--- src/rtl/mem_port_arbiter.sv ---
// mem_port_arbiter
//
// Shares one single-port unified memory between instruction fetch (IF) and
// the data-memory stage (DM). One transaction is outstanding at a time and
// is walked through a four-state FSM: IDLE -> REQ -> WAIT -> DONE -> IDLE.
// The data side wins arbitration. A burst counter caps how many DM grants
// can go back to back while IF is waiting, so IF always makes progress.
//
// Ports
//   clk, rst_n                     clock, asynchronous active-low reset
//   if_req/if_addr/if_kill         fetch request, address, and flush
//   if_done/if_rdata               one-cycle completion pulse and data
//   dm_req/dm_we/dm_addr/
//   dm_wdata/dm_wstrb              data request and fields
//   dm_done/dm_rdata               one-cycle completion pulse and load data
//   if_stall/dm_stall              per-requester stall to the hazard unit
//   mem_req/mem_we/mem_addr/
//   mem_wdata/mem_wstrb            latched request towards the bus wrapper
//   mem_gnt                        bus accepted the request this cycle
//   mem_rvalid/mem_rdata           response (read data or write ack)

module mem_port_arbiter #(
  parameter int ADDR_W       = 32,
  parameter int DATA_W       = 32,
  parameter int MAX_DM_BURST = 4
) (
  input  logic              clk,
  input  logic              rst_n,
  // instruction fetch side
  input  logic              if_req,
  input  logic [ADDR_W-1:0] if_addr,
  input  logic              if_kill,
  output logic              if_done,
  output logic [DATA_W-1:0] if_rdata,
  // data memory side
  input  logic              dm_req,
  input  logic              dm_we,
  input  logic [ADDR_W-1:0] dm_addr,
  input  logic [DATA_W-1:0] dm_wdata,
  input  logic [3:0]        dm_wstrb,
  output logic              dm_done,
  output logic [DATA_W-1:0] dm_rdata,
  // to the hazard unit
  output logic              if_stall,
  output logic              dm_stall,
  // memory bus
  output logic              mem_req,
  output logic              mem_we,
  output logic [ADDR_W-1:0] mem_addr,
  output logic [DATA_W-1:0] mem_wdata,
  output logic [3:0]        mem_wstrb,
  input  logic              mem_gnt,
  input  logic              mem_rvalid,
  input  logic [DATA_W-1:0] mem_rdata
);

  typedef enum logic [1:0] {ST_IDLE, ST_REQ, ST_WAIT, ST_DONE} state_e;
  typedef enum logic       {OWN_IF, OWN_DM} owner_e;

  typedef struct packed {
    logic              we;
    logic [ADDR_W-1:0] addr;
    logic [DATA_W-1:0] wdata;
    logic [3:0]        wstrb;
  } req_t;

  localparam logic [3:0] BURST_MAX = 4'(MAX_DM_BURST);

  state_e            state_q, state_d;
  owner_e            owner_q, owner_d;
  req_t              req_q, req_d;
  logic [3:0]        burst_q, burst_d;
  logic              kill_q, kill_d;
  logic [DATA_W-1:0] if_rdata_q, if_rdata_d;
  logic [DATA_W-1:0] dm_rdata_q, dm_rdata_d;

  logic pick_dm, pick_if;
  logic if_owns_bus;

  // DM wins unless IF is waiting and DM has used up its burst allowance.
  // A flush in the same cycle cancels the fetch before it is ever issued.
  assign pick_dm = dm_req & (~if_req | (burst_q < BURST_MAX));
  assign pick_if = ~pick_dm & if_req & ~if_kill;

  // IF holds the bus in REQ/WAIT; a flush there can only be remembered,
  // because the bus transaction itself cannot be withdrawn.
  assign if_owns_bus = (owner_q == OWN_IF) &&
                       ((state_q == ST_REQ) || (state_q == ST_WAIT));

  always_comb begin
    state_d    = state_q;
    owner_d    = owner_q;
    req_d      = req_q;
    burst_d    = burst_q;
    kill_d     = kill_q;
    if_rdata_d = if_rdata_q;
    dm_rdata_d = dm_rdata_q;

    if (if_owns_bus && if_kill) kill_d = 1'b1;

    case (state_q)
      ST_IDLE: begin
        if (pick_dm) begin
          owner_d = OWN_DM;
          req_d   = '{we: dm_we, addr: dm_addr, wdata: dm_wdata, wstrb: dm_wstrb};
          // Only grants that actually make IF wait count against the burst.
          if (if_req) begin
            if (burst_q < BURST_MAX) burst_d = burst_q + 4'd1;
          end else begin
            burst_d = '0;
          end
          state_d = ST_REQ;
        end else if (pick_if) begin
          owner_d = OWN_IF;
          req_d   = '{we: 1'b0, addr: if_addr, wdata: '0, wstrb: '0};
          burst_d = '0;
          state_d = ST_REQ;
        end
      end
      ST_REQ: begin
        if (mem_gnt) state_d = ST_WAIT;
      end
      ST_WAIT: begin
        if (mem_rvalid) begin
          if (owner_q == OWN_IF) if_rdata_d = mem_rdata;
          else                   dm_rdata_d = mem_rdata;
          state_d = ST_DONE;
        end
      end
      ST_DONE: begin
        // The flag only lives for the transaction it was raised on.
        kill_d  = 1'b0;
        state_d = ST_IDLE;
      end
      default: state_d = ST_IDLE;
    endcase
  end

  always_ff @(posedge clk or negedge rst_n) begin
    if (!rst_n) begin
      state_q    <= ST_IDLE;
      owner_q    <= OWN_IF;
      req_q      <= '0;
      burst_q    <= '0;
      kill_q     <= 1'b0;
      if_rdata_q <= '0;
      dm_rdata_q <= '0;
    end else begin
      state_q    <= state_d;
      owner_q    <= owner_d;
      req_q      <= req_d;
      burst_q    <= burst_d;
      kill_q     <= kill_d;
      if_rdata_q <= if_rdata_d;
      dm_rdata_q <= dm_rdata_d;
    end
  end

  // Outputs are decoded from registered state only, so they all drop the
  // moment reset asserts. Stalls are additionally gated by reset so the
  // hazard unit sees a quiet arbiter while it is held in reset.
  assign mem_req   = (state_q == ST_REQ);
  assign mem_we    = req_q.we;
  assign mem_addr  = req_q.addr;
  assign mem_wdata = req_q.wdata;
  assign mem_wstrb = req_q.wstrb;

  assign if_done   = (state_q == ST_DONE) && (owner_q == OWN_IF) && !kill_q;
  assign dm_done   = (state_q == ST_DONE) && (owner_q == OWN_DM);
  assign if_rdata  = if_rdata_q;
  assign dm_rdata  = dm_rdata_q;

  assign if_stall  = rst_n & if_req & ~if_done;
  assign dm_stall  = rst_n & dm_req & ~dm_done;

endmodule
--- config.mk ---
export PLATFORM = asap7
export DESIGN_NAME = mem_port_arbiter
export DESIGN_NICKNAME = d
export VERILOG_FILES = /design/src/rtl/mem_port_arbiter.sv
export SDC_FILE = /design/constraint.sdc
export NUM_CORES = 1
export LEC_CHECK = 0
export BUFFER_PORTS_ARGS = -buffer_cell BUFx2_ASAP7_75t_R
export CORE_ASPECT_RATIO = 0.9
export CORE_UTILIZATION = 55
export CORNER = BC
export DETAILED_ROUTE_END_ITERATION = 10
export GPL_TIMING_DRIVEN = 0
export PLACE_DENSITY = 0.88
export SLEW_MARGIN = 10
export SYNTH_ARGS = -nofsm -noshare
export SYNTH_HDL_FRONTEND = slang
export SYNTH_SLANG_ARGS = --single-unit
--- constraint.sdc ---
# times in ps, capacitances in fF
create_clock -name clk -period 480 [get_ports clk]
set_clock_uncertainty 15 [all_clocks]
set_input_delay 24 -clock clk [delete_from_list [all_inputs] [get_ports clk]]
set_output_delay 24 -clock clk [all_outputs]
set_load 1 [all_outputs]
==> summary.md, run 1 <==
| Metric | Value |
|---|---|
| Die span in x | 15.8 microns |
| Mapped Area | 94.0 sq um |
| Max clock buf depth | 2 |
| Avg Cell Area, Syn | 0.146 sq um |
| Synthesis warning total | 1 |
| # clock sinks | 140 |
| # IOs | 278 |
| CTS resizes | 0 |
| Chip height | 14.4 microns |
| Number of hold-repair buffers added at the cts stage | 239 |
| Post-CTS setup buffer count | 0 |
| Distinct cells, synth | 24 |
| Post-synthesis sequential area ratio | 0.564 |
| Status | stopped before the end |
| Err | [ERROR DPL-0033] detailed placement checks failed during check placement. |
| TritonCTS Buffers | 17 |
| Synth Register Bits | 140 |
| Starting Density | 0.564 |
| FP Rows | 45 |
| Largest net degree at the start of global routing | 52 |
| Detail Placement HPWL | 1.71 mm |
| Stop stage | 5_1_grt |
| Cells after Synth | 645 |
| Port bufs | 277 |
| Routability congestion estimate | 0.580 |
| Maximum level of the CTS H-tree | 4 |
| Placed insts | 1153 |
| Clk root buf | BUFx4 |
-- cells by family after synthesis --
group                  after synthesis  synth area share
other                                1          0.000465
AND/OR/NAND/NOR                    119             0.113
flip-flops                         140             0.564
AO/OA/AOI/OAI                      175             0.201
buffers and inverters              210             0.122
-- cell usage after synthesis, drive strengths merged --
cell / count / area [sq um]
AND2: 2 / 0.175
AND3: 4 / 0.350
AND4: 4 / 0.408
AO21: 70 / 6.12
AO22: 37 / 4.86
AOI21: 33 / 3.85
BUF: 35 / 3.73
DFFASRHQN: 140 / 53.1
INV: 175 / 7.70
NAND2: 34 / 2.97
NOR2: 69 / 6.15
OA21: 1 / 0.102
OA211: 33 / 3.85
OAI21: 1 / 0.117
OR2: 3 / 0.262
OR3: 3 / 0.277
TIEHI: 1 / 0.0437
-- through the flow --
stage	utilization	hold slack (ps)	setup WS, ps	instance area [sq um]
2_1_floorplan	-	-7.90	298	100
3_3_place_gp	0.738	24.2	121	123
3_5_place_dp	0.742	24.3	247	124
4_1_cts	0.877	-38.9	238	146
==> run 2: changes to the inputs <==
Settings changed: CORE_ASPECT_RATIO 0.9 to unset, CORE_UTILIZATION 55 to 40, PLACE_DENSITY 0.88 to unset, PLACE_DENSITY_LB_ADDON set to 0.15.
==> summary.md, run 2 <==
| Metric | Value |
|---|---|
| Status | finished, final reports clean (was stopped before the end) |
| Synth async-reset ratio | 1.00 (unchanged) |
| Critical path's top delay family | buffers and inverters |
| Vias | 9844 |
| CP Capture Type | output pin |
| Die span in x | 17.3 microns (was 15.8 microns) |
| Pre-Repair DR Iteration Count | 4 |
| Worst min path class | primary input to flop |
| Synth top cells by count | INVx1, DFFASRHQNx1, AO21x1 (unchanged) |
| Chip height | 17.3 microns (was 14.4 microns) |
| Antenna Violating Nets Remaining | 0 |
| Worst EP arrival | 271 ps |
| Worst Tran Pin Value | 94.8 ps |
| Placed insts | 1176 (was 1153) |
| Starting Density | 0.407 (was 0.564) |
| Largest net degree at the start of global routing | 50 |
| Cells after Synth | 645 (unchanged) |
| First-pass GRT wire length | 3.94 mm |
| Mapped Area | 94.0 sq um (unchanged) |
| Tmin final | 310 ps |
| Avg Cell Area, Syn | 0.146 sq um (unchanged) |
| # setup viols final | 0 |
| # nets final | 1741 |
| TritonCTS Buffers | 17 (unchanged) |
| Routability congestion estimate | 0.540 (was 0.580) |
| Fin. Hold Viols | 0 |
| Detail Placement HPWL | 1.75 mm (was 1.71 mm) |
| CP startpoint kind | primary input |
| Post-CTS setup buffer count | 0 (unchanged) |
| CP max FO | 49 |
| Post-route DRC | 0 |
| Die Area | 300 sq um |
| Commonest non-fill, non-tap cell in the layout | BUFx2 |
| Slew Limit Fails | 0 |
| Count leader, synth | INVx1 (unchanged) |
| Dominant cell type by area after synthesis | DFFASRHQNx1 (unchanged) |
| Crit path kind | primary input to output pin |
| Final Util | 0.724 |
| CTS resizes | 0 (unchanged) |
| Peak supply drop | 4600 uV |
| WP buf/inv | 9 |
| Layout Cells excl Fill | 1725 |
| Setup TNS | 0 ps |
| Post-synthesis sequential area ratio | 0.564 (unchanged) |
| Leak | 81.3 nW |
| Distinct cells, synth | 24 (unchanged) |
| # IOs | 278 (unchanged) |
| Area grow syn2layout | 77.9% |
| Tot GR Track Use | 0.101 |
| Synthesis warning total | 1 (unchanged) |
| # clock sinks | 140 (unchanged) |
| Hold Path Stages | 5 |
| F_max | 3230 MHz |
| Core area | 231 sq um |
| Most frequent CP cell | BUFx2 |
| Max clock buf depth | 2 (unchanged) |
| GRT overflow | 0 |
| Reg2reg start | state_q[0] |
| Hold_sp | if_req |
| Top-area cell type share of the netlist area | 0.564 (unchanged) |
| Final Cycle Share | 0.645 |
| Drt via density | 5.71 |
| Dominant synthesized flop cell | DFFASRHQNx1 (unchanged) |
| Maximum level of the CTS H-tree | 4 (unchanged) |
| Inserted Diodes | 0 |
| Max-Cap Viols | 0 |
| Top cells by area, synth | DFFASRHQNx1, INVx1, AO21x1, NOR2x1, AO22x1 (unchanged) |
| CTS tree | done |
| Layout cell share with drive strength beyond 1 | 0.563 |
| Drt initial violations | 97 |
| FF-to-FF path depth | 7 |
| Worst hold path endpoint | owner_q |
| FP Rows | 56 (was 45) |
| Crit path required time | 441 ps |
| CP cell instances | BUFx2 > BUFx2 > BUFx2 > BUFx3 > BUFx2 > BUFx2 > BUFx16f > BUFx16f > OA211x2 > BUFx2 |
| Port bufs | 277 (unchanged) |
| Most frequent cells in the layout | BUFx2, INVx1, DFFASRHQNx1, TIEHIx1, AO21x1 |
| Clock-pin slew on the worst setup and hold paths | 11 ps |
| Worst R2R End | mem_addr[2] |
| Synth Register Bits | 140 (unchanged) |
| WL per Instance | 1.71 microns |
| Critical Path Max Stage Delay | 44 ps |
| Worst-Skew Late Latency | 61 ps |
| R2R setup slack | 248 ps |
| Vias in the first global route | 8111 |
| Power Density | 15300 mW/mm^2 |
| RSZ-0062 raised after global routing | no |
| Clk root buf | BUFx4 (unchanged) |
| Relative slew margins | 0.704 |
| Routed WL | 2.96 mm |
| Slowest cell on crit path | OA211x2 |
==> run 2: layout make-up <==
class	instances	area, sq um
Tie cell	140	6.12
Clock buffer	20	3.75
Fill cell	1089	63.7
Sequential cell	140	53.1
Tap cell	112	3.27
Timing Repair Buffer	798	58.9
Multi-Input combinational cell	294	29.5
Clock inverter	11	1.25
Inverter	175	7.70
Buffer	35	3.73
==> run 2: where the power goes <==
part / total (W) / switching (W) / internal, W
registers: 0.000905 / 0.000147 / 0.000759
clock network: 0.000425 / 0.000194 / 0.000231
logic: 0.00123 / 0.000523 / 0.000711
total: 0.00256 / 0.000863 / 0.00170
==> run 2: how the worst max path moves through the flow <==
stage | to | startpoint | cells after the start
final | dm_stall | rst_n | 10
after global routing | dm_stall | rst_n | 10
after CTS | dm_stall | rst_n | 10
after detailed placement | dm_stall | rst_n | 5
after global placement | dm_stall | rst_n | 3
after floorplan | mem_addr[10] | burst_q[2] | 6
==> run 2: per-layer routing <==
metal  routed length, microns  vias to the layer above  share of wire  global-route usage
M1                          -                     3766              -                   -
M2                        964                     5177           0.33               0.212
M3                       1490                      713           0.50               0.196
M4                        344                      188           0.12              0.0568
M5                        159                        0          0.054              0.0346
M6                          0                        0              0                   0
M7                          0                        -              0                   0
==> run 2: what timing repair did <==
item	4_1_cts	5_1_grt
hold buffers	242	276
setup endpoints to repair	0	0
hold endpoints to repair	233	98
==> run 2: cell families after synthesis <==
kind of cell / count (synthesis) / synth area share
AO/OA/AOI/OAI: 175 / 0.201
buffers and inverters: 210 / 0.122
other: 1 / 0.000465
AND/OR/NAND/NOR: 119 / 0.113
flip-flops: 140 / 0.564
==> run 2: stage by stage <==
stage               power, W  hold WS (ps)  instance area, sq um  setup slack, ps
floorplan            0.00147         -7.90                   100              298
global placement     0.00183          24.3                   124              106
detailed placement   0.00183          12.9                   125              274
CTS                  0.00240         -39.9                   147              200
global route         0.00265        0.0782                   167              165
finish               0.00256         0.732                   167              170
==> run 2: worst min-delay path: stages <==
cell,delay [ps]
BUFx2,10
BUFx2,16
INVx3,6
OR3x1,18
AO21x1,14
No activity file was read; power rests on OpenSTA's default activity.
==> run 3: changes to the inputs <==
Settings changed: ABC_AREA set to 1.
Clock period 480 ps to 310 ps, I/O delays scaled along.
==> summary.md, run 3 <==
| Metric | Value |
|---|---|
| Routability congestion estimate | 0.535 (was 0.540) |
| Layout Cells excl Fill | 2057 (was 1725) |
| Worst EP arrival | 262 ps (was 271 ps) |
| Starting Density | 0.409 (was 0.407) |
| Hold slack final | -12.0 ps (was 0.732 ps) |
| Dominant synthesized flop cell | DFFASRHQNx1 (unchanged) |
| Final Cycle Share | 0.943 |
| FP Rows | 60 (was 56) |
| Top-area cell type share of the netlist area | 0.486 (was 0.564) |
| Fill count | 1427 (was 1089) |
| CTS tree | done (unchanged) |
| CP max FO | 54 (was 49) |
| Crit path required time | 280 ps (was 441 ps) |
| CP startpoint kind | primary input (unchanged) |
| Chip height | 18.5 microns (was 17.3 microns) |
| Synth Register Bits | 140 (unchanged) |
| Synthesis warning total | 1 (unchanged) |
| FF-to-FF path depth | 7 (unchanged) |
| Status | finished, violations left (was finished, final reports clean) |
| Most frequent CP cell | BUFx2 (unchanged) |
| Worst-Skew Late Latency | 62 ps (was 61 ps) |
| Worst min path class | primary input to flop (unchanged) |
| Vias | 11.1k (was 9844) |
| Slew Limit Fails | 0 (unchanged) |
| Power Density | 21800 mW/mm^2 (was 15300 mW/mm^2) |
| Final Instance Area | 191 sq um (was 167 sq um) |
| Largest net degree at the start of global routing | 55 (was 50) |
| Commonest non-fill, non-tap cell in the layout | BUFx2 (unchanged) |
| Die Area | 343 sq um (was 300 sq um) |
| Area grow syn2layout | 75.1% (was 77.9%) |
| CP cell instances | BUFx2 > BUFx2 > BUFx2 > BUFx2 > BUFx4 > BUFx2 > BUFx16f > OA211x2 > BUFx2 (was BUFx2 > BUFx2 > BUFx2 > BUFx3 > BUFx2 > BUFx2 > BUFx16f > BUFx16f > OA211x2 > BUFx2) |
| Sequential cell area | 53.1 sq um (unchanged) |
| # IOs | 278 (unchanged) |
| Drt initial violations | 129 (was 97) |
| Clk root buf | BUFx4 (unchanged) |
| Peak supply drop | 11200 uV (was 4600 uV) |
| RSZ-0062 raised after global routing | no (unchanged) |
| Avg Cell Area, Syn | 0.127 sq um (was 0.146 sq um) |
| Post-route DRC | 0 (unchanged) |
| Critical Path Max Stage Delay | 52 ps (was 44 ps) |
| Count leader, synth | INVx1 (unchanged) |
| Leak | 97.3 nW (was 81.3 nW) |
| First-pass GRT wire length | 4.39 mm (was 3.94 mm) |
| Hold Path Stages | 7 (was 5) |
| Top cells by area, synth | DFFASRHQNx1, NOR2x1, INVx1, NAND2x1, OA21x2 (was DFFASRHQNx1, INVx1, AO21x1, NOR2x1, AO22x1) |
| # nets final | 2064 (was 1741) |
| Post-synthesis sequential area ratio | 0.486 (was 0.564) |
| WL per Instance | 1.57 microns (was 1.71 microns) |
| Fin. Hold Viols | 22 (was 0) |
| F_max | 3420 MHz |
| GRT overflow | 0 (unchanged) |
| Placed insts | 1394 (was 1176) |
| Synth async-reset ratio | 1.00 (unchanged) |
| Die span in x | 18.5 microns (was 17.3 microns) |
| CP Capture Type | output pin (unchanged) |
| Antenna Violating Nets Remaining | 0 (unchanged) |
| # clock sinks | 140 (unchanged) |
| Worst Tran Pin Value | 152 ps (was 94.8 ps) |
| Layout cell share with drive strength beyond 1 | 0.544 (was 0.563) |
| Failing checks | negative hold slack |
| Most frequent cells in the layout | BUFx2, INVx1, NOR2x1 (was BUFx2, INVx1, DFFASRHQNx1, TIEHIx1, AO21x1) |
| Worst path depth | 9 (was 10) |
| TritonCTS Buffers | 17 (unchanged) |
| Clock-pin slew on the worst setup and hold paths | 14 ps (was 11 ps) |
| Critical path's top delay family | buffers and inverters (unchanged) |
| Number of hold-repair buffers added at the cts stage | 287 (was 242) |
| Post-CTS setup buffer count | 0 (unchanged) |
| Routed WL | 3.23 mm (was 2.96 mm) |
| Crit path kind | primary input to output pin (unchanged) |
| CTS resizes | 0 (unchanged) |
| Vias in the first global route | 9223 (was 8111) |
| Dominant cell type by area after synthesis | DFFASRHQNx1 (unchanged) |
| Synth top cells by count | INVx1, NOR2x1, DFFASRHQNx1 (was INVx1, DFFASRHQNx1, AO21x1) |
| Max clock buf depth | 2 (unchanged) |
| Relative slew margins | 0.524 (was 0.704) |
| Cells after Synth | 857 (was 645) |
| Max-Cap Viols | 0 (unchanged) |
| Distinct cells, synth | 20 (was 24) |
| Port bufs | 276 (was 277) |
| Dpl cell area | 140 sq um (was 125 sq um) |
| Detail Placement HPWL | 1.96 mm (was 1.75 mm) |
| WP buf/inv | 8 (was 9) |
| Inserted Diodes | 0 (unchanged) |
| # setup viols final | 0 (unchanged) |
| Mapped Area | 109 sq um (was 94.0 sq um) |
| Pre-Repair DR Iteration Count | 4 (unchanged) |
| Tot GR Track Use | 0.0986 (was 0.101) |
| Core area | 267 sq um (was 231 sq um) |
| Tmin final | 292 ps |
| Slowest cell on crit path | BUFx2 (was OA211x2) |
| Maximum level of the CTS H-tree | 4 (unchanged) |
| Drt via density | 5.39 (was 5.71) |
| Area occupied by multi-input gates | 42.0 sq um (was 29.5 sq um) |
-- run 3: changes by cell type after synthesis, moves of 14 or more --
| cell | before | now |
|---|---|---|
| OA21x2 | 1 | 64 |
| BUFx2 | 18 | 32 |
| OA211x2 | 33 | 1 |
| NOR2x1 | 67 | 197 |
| AO21x1 | 70 | 0 |
| AO22x1 | 37 | 0 |
| OAI21x1 | 1 | 37 |
| INVx1 | 173 | 246 |
| NAND2x1 | 34 | 77 |
| AOI21x1 | 33 | 4 |
| OAI22x1 | 0 | 37 |
-- run 3: report_power, final --
part	internal, W	switching, W
Combinational	0.00114	0.00103
Sequential	0.00113	0.000191
Clock	0.000364	0.000321
-- run 3: cell families after synthesis --
kind of cell	share of synthesized area
compound gates	0.154
xor+xnor	0.00147
flops	0.486
buf+inv	0.129
simple gates	0.229
other cells	0.000401
-- run 3: per-layer routing --
layer / GRT usage / wire length, microns / vias up / share of wire
M7: 0 / 0 / - / 0
M6: 0 / 0 / 0 / 0
M5: 0.0349 / 149 / 0 / 0.046
M4: 0.0486 / 339 / 162 / 0.10
M3: 0.196 / 1670 / 631 / 0.52
M2: 0.207 / 1080 / 5813 / 0.33
M1: - / - / 4474 / -
-- run 3: final cells by class --
class / count / share of cell area
timing repair buffer: 909 / 0.349
clock inverter: 13 / 0.0101
multi-input combinational: 427 / 0.220
buffer: 43 / 0.0174
inverter: 246 / 0.0563
tie: 140 / 0.0320
clock buffer: 19 / 0.0194
sequential: 140 / 0.278
tap: 120 / 0.0183
-- run 3: final timing paths --
path	startpoint	to	slack, ps
min in group asynchronous	rst_n	mem_wdata[16]	12
worst min-delay path	dm_addr[21]	mem_addr[21]	-12
worst max register to register	burst_q[2]	mem_addr[11]	69
worst min register to register	kill_q	kill_q	25
max in group asynchronous	rst_n	dm_rdata[30]	171
worst max-delay path	rst_n	dm_stall	18
-- run 3: worst min-delay path, cell delays in order --
cell and delay, ps:
BUFx2 11, INVx1 6, NOR2x1 8, OAI21x1 8
BUFx2 13, NAND2x1 5, BUFx2 12
-- run 3: through the flow --
step | TNS (ps) | util | hold WS (ps) | setup WS, ps | total power, W
floorplan | 0 | - | -16.4 | 106 | 0.00245
global placement | -44.4 | 0.520 | 13.8 | -44.4 | 0.00299
detailed placement | 0 | 0.523 | 14.0 | 86.5 | 0.00299
CTS | 0 | 0.623 | -48.5 | 31.8 | 0.00392
global route | 0 | 0.717 | -12.9 | 3.58 | 0.00432
finish | 0 | 0.717 | -12.0 | 17.8 | 0.00417
